[config.mk]
export PLATFORM = asap7
export DESIGN_NAME = ee_por_trim_loader
export DESIGN_NICKNAME = d
export VERILOG_FILES = /design/src/rtl/ee_por_trim_loader.sv
export SDC_FILE = /design/constraint.sdc
export NUM_CORES = 1
export LEC_CHECK = 0
export BUFFER_PORTS_ARGS = -buffer_cell BUFx2_ASAP7_75t_R
export CORE_ASPECT_RATIO = 1.25
export CORE_MARGIN = 1
export CORE_UTILIZATION = 40
export CORNER = WC
export CTS_BUF_LIST = BUFx8_ASAP7_75t_R
export CTS_CLUSTER_DIAMETER = 8
export DETAILED_ROUTE_END_ITERATION = 7
export PLACE_DENSITY = 0.73
export SYNTH_ARGS = -nofsm -noshare
export SYNTH_HDL_FRONTEND = slang
export SYNTH_SLANG_ARGS = --single-unit
[constraint.sdc]
# times in ps, capacitances in fF
create_clock -name clk -period 1920 [get_ports clk]
set_input_delay 384 -clock clk [delete_from_list [all_inputs] [get_ports clk]]
set_output_delay 384 -clock clk [all_outputs]
set_load 10 [all_outputs]
[src/rtl/ee_por_trim_loader.sv]
// ee_por_trim_loader
//   Power-on trim loader. After reset release it reads a fixed block of
//   WORD_NUM EEPROM words (BASE_ADDR .. BASE_ADDR+WORD_NUM-1, wrapping mod
//   2^ADDR_W) through the ECC control stage. A word flagged uncorrectable is
//   re-read up to RETRY_MAX times. Each good word is latched into the trim
//   bank, and completion is signalled. A reload request in DONE re-runs the
//   sequence without a reset.
//
// Ports
//   clk              block clock
//   rst              asynchronous, active-high reset
//   reload_req       single-cycle request to re-run the load (honoured in DONE only)
//   por_ee_data_e2l  ECC-decoded EEPROM data, valid RD_WAIT cycles after the strobe
//   ecc_dbl_err      uncorrectable-error flag, valid with the data
//   ee_rd_req        single-cycle EEPROM read strobe
//   ee_addr          EEPROM word address, held from strobe through sampling
//   trim_data        trim bank, word k at [32k+31:32k]
//   por_busy         high while a sequence runs (REQ/WAIT/CHECK)
//   por_load_done    high once a sequence has completed
//   por_load_err     sticky: a word failed after all retries
module ee_por_trim_loader #(
    parameter int                WORD_NUM  = 4,
    parameter int                ADDR_W    = 8,
    parameter logic [ADDR_W-1:0] BASE_ADDR = '0,
    parameter int                RD_WAIT   = 3,
    parameter int                RETRY_MAX = 1
) (
    input  logic                     clk,
    input  logic                     rst,
    input  logic                     reload_req,
    input  logic [31:0]              por_ee_data_e2l,
    input  logic                     ecc_dbl_err,
    output logic                     ee_rd_req,
    output logic [ADDR_W-1:0]        ee_addr,
    output logic [WORD_NUM*32-1:0]   trim_data,
    output logic                     por_busy,
    output logic                     por_load_done,
    output logic                     por_load_err
);

    localparam int IDX_W  = (WORD_NUM > 1)  ? $clog2(WORD_NUM)      : 1;
    localparam int RTY_W  = (RETRY_MAX > 0) ? $clog2(RETRY_MAX + 1) : 1;
    localparam int WCNT_W = (RD_WAIT > 1)   ? $clog2(RD_WAIT)       : 1;

    typedef enum logic [2:0] {IDLE, REQ, WAIT, CHECK, DONE} state_t;

    state_t            state, state_nxt;
    logic [IDX_W-1:0]  idx, idx_nxt;
    logic [RTY_W-1:0]  rty, rty_nxt;
    logic [WCNT_W-1:0] wcnt;
    logic              wait_last;
    logic              wr_en, err_set, err_clr;

    // Decoded-read capture; only consumed in CHECK, so no reset is needed.
    logic [31:0]       por_data_p1;
    logic              dbl_err_p1;

    assign wait_last = (wcnt == WCNT_W'(RD_WAIT - 1));

    always_ff @(posedge clk or posedge rst) begin
        if (rst) begin
            state <= IDLE;
        end else begin
            state <= state_nxt;
        end
    end

    always_comb begin
        state_nxt = state;
        idx_nxt   = idx;
        rty_nxt   = rty;
        wr_en     = 1'b0;
        err_set   = 1'b0;
        err_clr   = 1'b0;
        case (state)
            IDLE: begin
                state_nxt = REQ;
                idx_nxt   = '0;
                rty_nxt   = '0;
            end
            REQ: state_nxt = WAIT;
            WAIT: begin
                if (wait_last) state_nxt = CHECK;
            end
            CHECK: begin
                if (dbl_err_p1 && (rty < RTY_W'(RETRY_MAX))) begin
                    // Re-read the same address; ee_addr is recomputed from the unchanged idx.
                    rty_nxt   = rty + 1'b1;
                    state_nxt = REQ;
                end else begin
                    // Good word, or retries exhausted: either way move on.
                    wr_en   = !dbl_err_p1;
                    err_set = dbl_err_p1;
                    rty_nxt = '0;
                    if (idx == IDX_W'(WORD_NUM - 1)) begin
                        state_nxt = DONE;
                    end else begin
                        idx_nxt   = idx + 1'b1;
                        state_nxt = REQ;
                    end
                end
            end
            DONE: begin
                if (reload_req) begin
                    err_clr   = 1'b1;
                    idx_nxt   = '0;
                    rty_nxt   = '0;
                    state_nxt = REQ;
                end
            end
            default: state_nxt = IDLE;
        endcase
    end

    // Outputs are registered from the next state so they line up with it.
    always_ff @(posedge clk or posedge rst) begin
        if (rst) begin
            idx           <= '0;
            rty           <= '0;
            wcnt          <= '0;
            ee_rd_req     <= 1'b0;
            ee_addr       <= BASE_ADDR;
            trim_data     <= '0;
            por_busy      <= 1'b0;
            por_load_done <= 1'b0;
            por_load_err  <= 1'b0;
        end else begin
            idx           <= idx_nxt;
            rty           <= rty_nxt;
            wcnt          <= (state == WAIT && !wait_last) ? wcnt + 1'b1 : '0;
            ee_rd_req     <= (state_nxt == REQ);
            if (state_nxt == REQ) begin
                ee_addr <= BASE_ADDR + ADDR_W'(idx_nxt);
            end
            por_busy      <= (state_nxt inside {REQ, WAIT, CHECK});
            por_load_done <= (state_nxt == DONE);
            if (err_clr) begin
                por_load_err <= 1'b0;
            end else if (err_set) begin
                por_load_err <= 1'b1;
            end
            for (int k = 0; k < WORD_NUM; k++) begin
                if (wr_en && idx == IDX_W'(k)) begin
                    trim_data[k*32 +: 32] <= por_data_p1;
                end
            end
        end
    end

    // Stage p1: sample the decoded read on the edge that ends the last WAIT cycle
    always_ff @(posedge clk) begin
        if (state == WAIT && wait_last) begin
            por_data_p1 <= por_ee_data_e2l;
            dbl_err_p1  <= ecc_dbl_err;
        end
    end

endmodule

==> results of run 1 <==
[cell families (layout without fill, tap and decap cells)]
| group | count (synthesis) | in the layout | synth area share, % |
|---|---|---|---|
| AND/OR/NAND/NOR | 153 | 153 | 12.6 |
| other | 2 | 147 | 0.0776 |
| flip-flops | 174 | 174 | 55.9 |
| XOR/XNOR | 1 | 1 | 0.142 |
| buffers and inverters | 197 | 352 | 10.8 |
| AO/OA/AOI/OAI | 212 | 212 | 20.5 |
[path summary, 6_finish.rpt]
kind	start	end	slack [ps]	cells after the start
worst max register to register	state[1]$_DFF_PP0_	trim_data[2]$_DFFE_PP0P_	1260	5
worst max-delay path	por_load_done$_DFF_PP0_	por_load_done	1170	2
worst min-delay path	trim_data[47]$_DFFE_PP0P_	trim_data[47]$_DFFE_PP0P_	84	1
worst min register to register	trim_data[47]$_DFFE_PP0P_	trim_data[47]$_DFFE_PP0P_	84	1
max in group asynchronous	rst	trim_data[114]$_DFFE_PP0P_	1330	3
min in group asynchronous	rst	trim_data[119]$_DFFE_PP0P_	333	2
[worst max-delay path: stages (launching register included)]
cell and delay (ps):
DFFASRHQNx1 155, INVx2 46, BUFx2 71
[metrics by stage]
step,util [%],cells
final,48.3,1177
after global routing,48.3,1177
after CTS,48.2,1175
after detailed placement,46.8,1144
after global placement,46.8,1144
after floorplan,-,884
[registers in the layout, summed over array words and instances, names as in the netlist]
register	cells
por_busy	1
ee_rd_req	1
wcnt	2
trim_data	128
idx	2
por_data_p1	32
ee_addr	2
por_load_err	1
por_load_done	1
rty	1
state	2
dbl_err_p1	1
[cell type report]
type                    instances  area (um2)  area share (%)
inverters                     142        6.34            4.71
flip-flops and latches        174        63.1            46.8
well taps                     138        4.02            2.99
clock inverters                13       0.933           0.693
multi-input cells             366        37.5            27.8
repair buffers                179        13.3            9.88
tie cells                     147        6.43            4.77
clock buffers                  18        3.15            2.34
[cells in the mapped netlist]
master	count	area, um2
AND2x2	2	0.175
AND3x1	66	5.77
AND4x1	1	0.102
AND5x1	3	0.350
AND5x2	3	0.875
AO21x1	37	3.24
AO22x1	1	0.131
AO31x2	2	0.467
AOI211x1	3	0.525
AOI21x1	97	11.3
BUFx12f	4	1.05
BUFx2	22	1.60
BUFx3	15	1.31
BUFx4f	3	0.350
BUFx5	3	0.350
BUFx6f	8	1.17
DFFASRHQNx1	141	53.5
DFFHQNx1	33	9.62
INVx1	138	6.04
INVx2	3	0.175
INVx4	1	0.0875
NAND2x1	35	3.06
NOR2x1	36	3.15
NOR2x2	1	0.146
OA211x2	2	0.233
OA21x2	66	6.74
OAI21x1	4	0.467
OR2x2	1	0.0875
OR3x1	3	0.262
OR4x1	1	0.102
OR5x1	1	0.117
TIEHIx1	1	0.0437
TIELOx1	1	0.0437
XNOR2x2	1	0.160
[metal layers]
layer | GRT usage (%) | wire [um] | part of all wire (%) | vias up
M7 | 0 | 0 | 0 | -
M5 | 2.60 | 94 | 3.9 | 2
M3 | 17.3 | 1230 | 51 | 443
M6 | 0 | 0 | 0 | 0
M2 | 17.9 | 867 | 36 | 4172
M4 | 2.75 | 193 | 8.1 | 117
M1 | - | - | - | 2771
[power groups by stage]
stage	clock network, mW	logic (mW)	registers, mW
floorplan	0	0.244	0.176
global placement	0	0.280	0.185
detailed placement	0	0.282	0.186
CTS	0.0572	0.282	0.184
global route	0.0597	0.290	0.186
finish	0.0566	0.281	0.184
==> out/qor.csv, run 1 <==
stage;metric;value;unit
yosys;Mapped Area;113;um2
global_route;number of global-route vias before repair;7076;
floorplanning;Initial Util;40.5;%
cells_and_area;number of diodes;0;
timing;Final period util;39.1;%
floorplanning;placement row count;69;
routing;residual DRC count;0;
run;MaxCap Viol Count;0;
floorplanning;Die Wd;17.0;um
clock_tree;Post CTS Setup Buffer Count;0;
routing;1st-iter DRT viols;168;
timing;worst-margin pin slew;279;ps
timing;RSZ-0062 raised after global routing;false;
yosys;Syn Area/Cell;0.153;um2
routing;WL final;2380;um
routing;drt first pass iters;4;
power;PwrDens;3860;mW/mm2
clock_tree;CTS tree;built;
yosys;Synth Register Bits;174;
floorplanning;core area;279;um2
place;DP Wirelength;1720;um
power;logic gate share of total power;53.9;%
hold_path;Hold/Removal Path Class;flip-flop to flip-flop;
timing;Hold Vio Cnt, Final;0;
floorplanning;Die Area;353;um2
timing;Final min period;750;ps
global_route;first-pass GRT wire length;3690;um
setup_path;CP max FO;13;
global_route;GRT Util Overall;8.29;%
clock_tree;clock sinks;174;
clock_tree;CTS resizes;0;
power;Peak VDD IR;0.00105;V
timing;Final Skew;7.79;ps
place;dpl cell area;130;um2
setup_path;Startpoint Class;flip-flop;
setup_path;critical path arrival;366;ps
timing;Final setup violation count;0;
place;RD Place Congestion;0.556;
routing;WL/cell;2.02;um
global_route;largest net degree at the start of global routing;86;
timing;max_slew headroom;12.7;%
outcome;status;completed;
routing;DR vias;7505;
cells_and_area;nets;1063;
floorplanning;Ports;176;
clock_tree;CTS Hold Bufs;0;
clock_tree;Max H-tree Level;4;
routing;post-route ant nets;0;
clock_tree;Num CTS Buffers;17;
timing;final worst slack;1170;ps
global_route;global route overflow;0;
yosys;Synth warnings;1;
place;pre-CTS setup slack;1250;ps
yosys;Distinct cells, synth;34;
timing;Slew Viols, Final;0;
setup_path;Crit Path Class;flip-flop to output pin;
routing;DR vias/cell;6.38;
power;net switching power;0.264;mW
power;Pwr Total;0.521;mW
yosys;sequential fraction of the synthesis area;55.9;%
yosys;Post-Synthesis Cells;739;
cells_and_area;Area growth, synth to finish;19.5;%
cells_and_area;commonest non-fill, non-tap cells in the layout;173 x BUFx2, 141 x DFFASRHQNx1, 141 x TIEHIx1;
setup_path;Critical Path RT;1536;ps
timing;Hold Slack;83.5;ps
timing;max frequency;1.33;GHz
cells_and_area;final instance area;135;um2
cells_and_area;commonest non-fill, non-tap cell in the layout;BUFx2;
power;sw frac;50.7;%
power;Int Pwr;0.255;mW
setup_path;Setup crit end kind;output pin;
power;Clock Power Share;10.9;%
timing;setup tns final;0;ps
cells_and_area;fraction of layout cells with a size suffix above 1;28.0;%
clock_tree;Longest Clk Path Bufs;2;
clock_tree;Clock Pin Slew Worst Setup and Hold Paths;27;ps
clock_tree;CTS root buf;BUFx8;
place;# port buffers;169;
floorplanning;Die Height;20.8;um
clock_tree;worst skew pair latency;94;ps
cells_and_area;Fillers;1498;
power;Seq pwr share;35.3;%
power;leak pwr;1250;nW
(Power assumes the default switching activity.)
==> inputs of run 2 (changes only) <==
Settings changed: PLACE_DENSITY 0.73 to 0.76.
Clock period 1920 ps to 680 ps, I/O delays scaled along.
==> run 2 against run 1 <==
  * Sequential share of layout area down 0.23 points
  * Wire length decreased by 0.63%
  * Clock skew down 1.1 ps
  * Largest power group unchanged
  * Register-to-register slack worse by 1100 ps
  * Core utilization is 0.24 points higher
  * Critical path depth is 3 higher
  * Combinational power increased to 2.8 times the previous value
==> out/qor.csv, run 2 (synthesized netlist as in run 1, its figures left out) <==
stage;metric;value;unit;change
timing;max frequency;1.95;GHz;
setup_path;Critical R2R Launch;por_load_done$_DFF_PP0_;;
floorplanning;Die Height;20.8;um;unchanged
cells_and_area;largest register by flop count;trim_data;;
setup_path;Critical Path RT;738;ps;-798 ps
floorplanning;Die Wd;17.0;um;unchanged
setup_path;critical path arrival;572;ps;+205 ps
timing;Final Skew;6.64;ps;-1.14 ps
cells_and_area;nets;1069;;+0.56%
power;net switching power;0.743;mW;+180%
timing;Slew Viols, Final;0;;unchanged
clock_tree;CTS Hold Bufs;0;;unchanged
power;Clock Power Share;11.3;%;+0.4 points
power;Pwr Total;1.47;mW;+180%
timing;Final period util;75.6;%;
power;PwrDens;10900;mW/mm2;+180%
timing;Final min period;514;ps;
timing;max_slew headroom;21.7;%;+9.0 points
clock_tree;Post CTS Setup Buffer Count;0;;unchanged
cells_and_area;Fillers;1442;;-3.7%
place;RD Place Congestion;0.545;;-2.0%
global_route;number of global-route vias before repair;6885;;-2.7%
setup_path;r2r worst-path depth;5;;unchanged
cells_and_area;number of diodes;0;;unchanged
setup_path;CP startpoint;por_load_done$_DFF_PP0_;;
cells_and_area;fraction of layout cells with a size suffix above 1;28.4;%;+0.39 points
clock_tree;Longest Clk Path Bufs;2;;unchanged
timing;setup tns final;0;ps;unchanged
routing;DR vias;7517;;+0.16%
clock_tree;clock sinks;174;;unchanged
routing;WL/cell;2.00;um;-1.2%
clock_tree;CTS resizes;0;;unchanged
setup_path;r2r endpoint;trim_data[78]$_DFFE_PP0P_;;
timing;RSZ-0062 raised after global routing;false;;
setup_path;FF-to-FF setup slack;166;ps;-1094 ps
clock_tree;Max H-tree Level;4;;unchanged
run;MaxCap Viol Count;0;;unchanged
hold_path;Hold/Removal Path Class;input port to flip-flop;;
floorplanning;core area;279;um2;unchanged
routing;DR vias/cell;6.35;;-0.43%
floorplanning;placement row count;69;;unchanged
cells_and_area;max FFs per register;128;;unchanged
power;leak pwr;1270;nW;+1.2%
place;dpl cell area;131;um2;+0.51%
clock_tree;Clock Pin Slew Worst Setup and Hold Paths;27;ps;about the same
routing;post-route ant nets;0;;unchanged
clock_tree;CTS root buf;BUFx8;;
cells_and_area;largest registers;trim_data: 128 flops, por_data_p1: 32 flops;;
global_route;largest net degree at the start of global routing;94;;+9.3%
place;# port buffers;169;;unchanged
cells_and_area;commonest non-fill, non-tap cells in the layout;179 x BUFx2, 141 x DFFASRHQNx1, 141 x TIEHIx1;;
cells_and_area;final instance area;135;um2;+0.49%
global_route;GRT Util Overall;8.26;%;-0.030 points
floorplanning;Initial Util;40.5;%;unchanged
global_route;global route overflow;0;;unchanged
power;sw frac;50.4;%;-0.28 points
clock_tree;Num CTS Buffers;17;;unchanged
timing;Hold Vio Cnt, Final;0;;unchanged
setup_path;Crit Path Class;flip-flop to flip-flop;;
global_route;first-pass GRT wire length;3670;um;-0.51%
setup_path;Critical Path Sink;trim_data[78]$_DFFE_PP0P_;;
timing;worst-margin pin slew;251;ps;-28.8 ps
routing;drt first pass iters;3;;-1
power;Peak VDD IR;0.00352;V;+240%
power;Int Pwr;0.729;mW;+190%
setup_path;Setup crit end kind;flip-flop;;
outcome;status;completed;;
cells_and_area;commonest non-fill, non-tap cell in the layout;BUFx2;;
power;Seq pwr share;34.7;%;-0.6 points
floorplanning;Ports;176;;unchanged
cells_and_area;Area growth, synth to finish;20.1;%;
clock_tree;worst skew pair latency;92;ps;about the same
floorplanning;Die Area;353;um2;unchanged
setup_path;CP max FO;32;;+19
clock_tree;CTS tree;built;;
timing;Final setup violation count;0;;unchanged
routing;residual DRC count;0;;unchanged
place;DP Wirelength;1700;um;-1.1%
power;logic gate share of total power;54.0;%;about the same
routing;1st-iter DRT viols;154;;-8.3%
setup_path;Startpoint Class;flip-flop;;
routing;WL final;2370;um;-0.63%
-- run 2: changes by cell type in the layout (fill, tap and decap cells not counted) --
| cell | delta |
|---|---|
| INVx1 | +1 |
| INVx3 | +2 |
| BUFx8 | +2 |
| INVx4 | -3 |
| INVx5 | +2 |
| BUFx6f | -2 |
| BUFx5 | +1 |
| BUFx3 | +1 |
| BUFx2 | +6 |
| INVx2 | -3 |
-- run 2: metal layers --
layer	wire length (um)	up-vias	GRT usage (%)
M1	-	2784	-
M2	860	4205	18.0
M3	1210	410	17.1
M4	191	118	2.45
M5	105	0	2.90
M6	0	0	0
M7	0	-	0
-- run 2: how the worst min path moves through the flow --
stage,start,cells past startpoint,slack [ps],to
floorplan,trim_data[27]$_DFFE_PP0P_,1,81,trim_data[27]$_DFFE_PP0P_
global placement,trim_data[44]$_DFFE_PP0P_,1,84,trim_data[44]$_DFFE_PP0P_
detailed placement,trim_data[22]$_DFFE_PP0P_,1,84,trim_data[22]$_DFFE_PP0P_
CTS,por_ee_data_e2l[25],2,71,por_data_p1[25]$_DFFE_PP_
global route,por_ee_data_e2l[30],2,67,por_data_p1[30]$_DFFE_PP_
finish,por_ee_data_e2l[30],2,74,por_data_p1[30]$_DFFE_PP_
-- run 2: power by group through the flow --
stage | registers (mW) | logic [mW] | clock network, mW
floorplan | 0.494 | 0.688 | 0
global placement | 0.517 | 0.794 | 0
detailed placement | 0.517 | 0.800 | 0
CTS | 0.512 | 0.801 | 0.168
global route | 0.520 | 0.824 | 0.176
finish | 0.512 | 0.796 | 0.166
-- run 2: final cells by class --
type                       instances  area [um2]  area share, %
clock buffer                      20        3.50           2.58
inverter                         142        6.37           4.71
multi-input combinational        366        37.5           27.7
tap                              138        4.02           2.97
timing repair buffer             185        13.7           10.1
sequential                       174        63.1           46.6
tie                              147        6.43           4.75
clock inverter                    12       0.860          0.635
-- run 2: worst max-delay path, stage by stage, from the launching register on --
cell and delay [ps]:
DFFASRHQNx1 155, INVx2 46, OR5x1 84, BUFx2 95, OA21x2 67, AOI21x1 19
-- run 2: per-stage QoR --
stage	setup slack, ps	util (%)	hold WS (ps)	std cells
6_report	166	48.6	74.0	1184
5_1_grt	152	48.6	66.8	1184
4_1_cts	173	48.6	71.2	1184
3_5_place_dp	178	47.0	84.2	1152
3_3_place_gp	189	47.0	83.5	1152
2_1_floorplan	222	-	80.9	884
==> inputs of run 3 (changes only) <==
Settings changed: ABC_AREA set to 1, PLACE_DENSITY 0.76 to 0.73.
Clock period 680 ps to 530 ps, I/O delays scaled along.
==> run 3 against run 2 <==
  * Clock skew about the same
  * Die area increased by 1.9%
  * Fmax increased by 12%
  * Combinational power decreased by 2%
  * Worst hold slack got worse by 29 ps
  * Sequential power increased by 2%
  * Register-to-register slack got worse by 96 ps
  * Non-clock buffer count increased by 6
  * Synthesized area increased by 2.1%
==> out/qor.csv, run 3 <==
stage;metric;value;unit;change
floorplanning;Ports;176;;unchanged
routing;WL/cell;1.81;um;-9.5%
setup_path;Crit Path Class;flip-flop to flip-flop;;
timing;Slew Viols, Final;0;;unchanged
run;MaxCap Viol Count;0;;unchanged
yosys;largest cells by area after synthesis;DFFASRHQNx1 46%, OAI21x1 10%, NAND2x1 8.9%, DFFHQNx1 8.4%, INVx1 5.6%;;
setup_path;cells along the critical path;NOR3x2 -> BUFx2 -> AND3x1 -> BUFx3 -> OA21x2;;
cells_and_area;max FFs per register;128;;unchanged
cells_and_area;commonest non-fill, non-tap cell in the layout;BUFx2;;
power;PwrDens;11000;mW/mm2;+1.5%
yosys;share of Yosys cell area claimed by the top area cell type;46.4;%;-0.98 points
clock_tree;worst skew pair latency;92;ps;about the same
cells_and_area;number of diodes;0;;unchanged
timing;max_slew headroom;28.9;%;+7.3 points
cells_and_area;fraction of layout cells with a size suffix above 1;26.5;%;-1.9 points
yosys;dominant synthesized flop cell;DFFASRHQNx1;;
setup_path;Startpoint Class;flip-flop;;
clock_tree;Post CTS Setup Buffer Count;0;;unchanged
global_route;largest net degree at the start of global routing;85;;-9.6%
yosys;leading area contributor after synthesis;DFFASRHQNx1;;
timing;max frequency;2.17;GHz;+12%
power;Pwr Total;1.51;mW;+2.5%
cells_and_area;Area growth, synth to finish;18.8;%;
power;Seq pwr share;34.6;%;about the same
yosys;Post-synth ARST share;81.0;%;unchanged
yosys;Synth Register Bits;174;;unchanged
power;sw frac;49.5;%;-0.90 points
timing;worst-margin pin slew;227;ps;-23.2 ps
timing;Final min period;460;ps;-53.6 ps
floorplanning;Initial Util;40.9;%;+0.42 points
routing;DR vias;7045;;-6.3%
hold_path;Hold/Removal Path Class;input port to flip-flop;;
power;net switching power;0.748;mW;+0.67%
floorplanning;Die Height;21.0;um;+0.95%
cells_and_area;largest registers;trim_data: 128 flops, por_data_p1: 32 flops;;
yosys;Syn Area/Cell;0.150;um2;-1.5%
place;# port buffers;169;;unchanged
global_route;GRT Util Overall;7.52;%;-0.73 points
setup_path;slowest cell on the critical path;DFFASRHQNx1;;
power;Clock Power Share;13.8;%;+2.5 points
place;DP Wirelength;1580;um;-7.0%
setup_path;CP max FO;30;;-6.3%
floorplanning;Die Area;360;um2;+1.9%
power;Int Pwr;0.761;mW;+4.3%
clock_tree;CTS tree;built;;
clock_tree;clock sinks;174;;unchanged
yosys;Synth top cells by count;147 x INVx1, 141 x DFFASRHQNx1, 117 x NAND2x1, 100 x OAI21x1, 42 x NOR2x1;;
routing;drt first pass iters;3;;unchanged
global_route;number of global-route vias before repair;6702;;-2.7%
timing;Final setup violation count;0;;unchanged
global_route;global route overflow;0;;unchanged
clock_tree;Clock Pin Slew Worst Setup and Hold Paths;27;ps;about the same
outcome;status;completed;;
power;Peak VDD IR;0.00313;V;-11%
global_route;first-pass GRT wire length;3430;um;-6.6%
yosys;Synth warnings;1;;unchanged
setup_path;worst path buffer plus inverter count;2;;unchanged
yosys;Post-Synthesis Cells;766;;+3.7%
yosys;Mapped Area;115;um2;+2.1%
routing;1st-iter DRT viols;159;;+3.2%
clock_tree;Num CTS Buffers;17;;unchanged
floorplanning;Die Wd;17.2;um;+0.93%
clock_tree;CTS resizes;0;;unchanged
setup_path;Setup crit end kind;flip-flop;;
clock_tree;Max H-tree Level;4;;unchanged
setup_path;critical path arrival;521;ps;-50 ps
timing;RSZ-0062 raised after global routing;false;;
timing;final worst slack;69.7;ps;-96.4 ps
yosys;most frequent cell after synthesis;INVx1;;
place;pre-CTS setup slack;70.4;ps;-108 ps
yosys;Distinct cells, synth;27;;-21%
timing;Hold Vio Cnt, Final;0;;unchanged
routing;residual DRC count;0;;unchanged
floorplanning;core area;282;um2;+1.1%
clock_tree;CTS root buf;BUFx8;;
routing;DR vias/cell;5.88;;-7.4%
timing;Final period util;86.9;%;+11 points
floorplanning;placement row count;69;;unchanged
cells_and_area;commonest non-fill, non-tap cells in the layout;177 x BUFx2, 150 x INVx1, 141 x DFFASRHQNx1, 141 x TIEHIx1, 117 x NAND2x1;;
setup_path;slowest stage delay, CP;131;ps;-23 ps
routing;WL final;2170;um;-8.4%
power;logic gate share of total power;51.5;%;-2.5 points
clock_tree;CTS Hold Bufs;0;;unchanged
setup_path;Critical Path RT;591;ps;-147 ps
cells_and_area;nets;1085;;+1.5%
cells_and_area;largest register by flop count;trim_data;;
clock_tree;Longest Clk Path Bufs;2;;unchanged
setup_path;cell family with most CP delay;buffers and inverters;;
routing;post-route ant nets;0;;unchanged
timing;setup tns final;0;ps;unchanged
yosys;sequential fraction of the synthesis area;54.8;%;-1.2 points
place;RD Place Congestion;0.548;;+0.53%
cells_and_area;Fillers;1453;;+0.76%
timing;Final Skew;6.68;ps;+0.0321 ps
power;leak pwr;1360;nW;+7.5%
[run 3: metrics by stage]
step,instances,utilization [%],hold WS (ps),cell area [um2]
after floorplan,911,-,95.4,122
after global placement,1168,47.1,99.0,133
after detailed placement,1168,47.1,99.9,133
after CTS,1198,48.6,37.9,137
after global routing,1198,48.6,37.6,137
final,1198,48.6,45.1,137
[run 3: kinds of logic (layout without fill, tap and decap cells)]
group                  after synthesis  count (layout)  share of synthesized area [%]
buffers and inverters              220             369                           12.2
AND/OR/NAND/NOR                    195             195                           16.4
AO/OA/AOI/OAI                      175             175                           16.5
flip-flops                         174             174                           54.8
other                                2             147                         0.0760
[run 3: power by group through the flow]
| stage | clock network, mW | logic [mW] | registers, mW |
|---|---|---|---|
| after floorplan | 0 | 0.744 | 0.478 |
| after global placement | 0 | 0.778 | 0.530 |
| after detailed placement | 0 | 0.783 | 0.531 |
| after CTS | 0.212 | 0.786 | 0.524 |
| after global routing | 0.222 | 0.810 | 0.531 |
| final | 0.209 | 0.778 | 0.523 |
[run 3: per-layer routing]
metal	global-route usage, %	wire length, um
M7	0	0
M6	0	0
M5	2.66	99
M4	2.60	173
M3	16.0	1130
M2	15.5	765
[run 3: area by class of cell]
cell class                 instances  area (um2)  share of cell area [%]
tie                              147        6.43                    4.70
inverter                         148        6.62                    4.84
clock inverter                    10       0.627                   0.458
tap                              138        4.02                    2.94
timing repair buffer             191        14.6                    10.7
sequential                       174        63.1                    46.1
clock buffer                      20        3.50                    2.56
multi-input combinational        370        37.9                    27.7
[run 3: worst paths after layout]
| check | start | end | slack, ps | depth (start not counted) |
|---|---|---|---|---|
| worst max-delay path | state[1]$_DFF_PP0_ | trim_data[111]$_DFFE_PP0P_ | 70 | 5 |
| worst min-delay path | por_ee_data_e2l[25] | por_data_p1[25]$_DFFE_PP_ | 45 | 2 |
| worst max register to register | state[1]$_DFF_PP0_ | trim_data[111]$_DFFE_PP0P_ | 70 | 5 |
| worst min register to register | por_data_p1[15]$_DFFE_PP_ | trim_data[47]$_DFFE_PP0P_ | 97 | 1 |
| max in group asynchronous | rst | trim_data[88]$_DFFE_PP0P_ | 296 | 3 |
| min in group asynchronous | rst | trim_data[94]$_DFFE_PP0P_ | 60 | 2 |
[run 3: worst reg2reg max path, stage delays in order, from the launching register on]
cell         delay (ps)
DFFASRHQNx1         131
NOR3x2               35
BUFx2                60
AND3x1               54
BUFx3                79
OA21x2               70
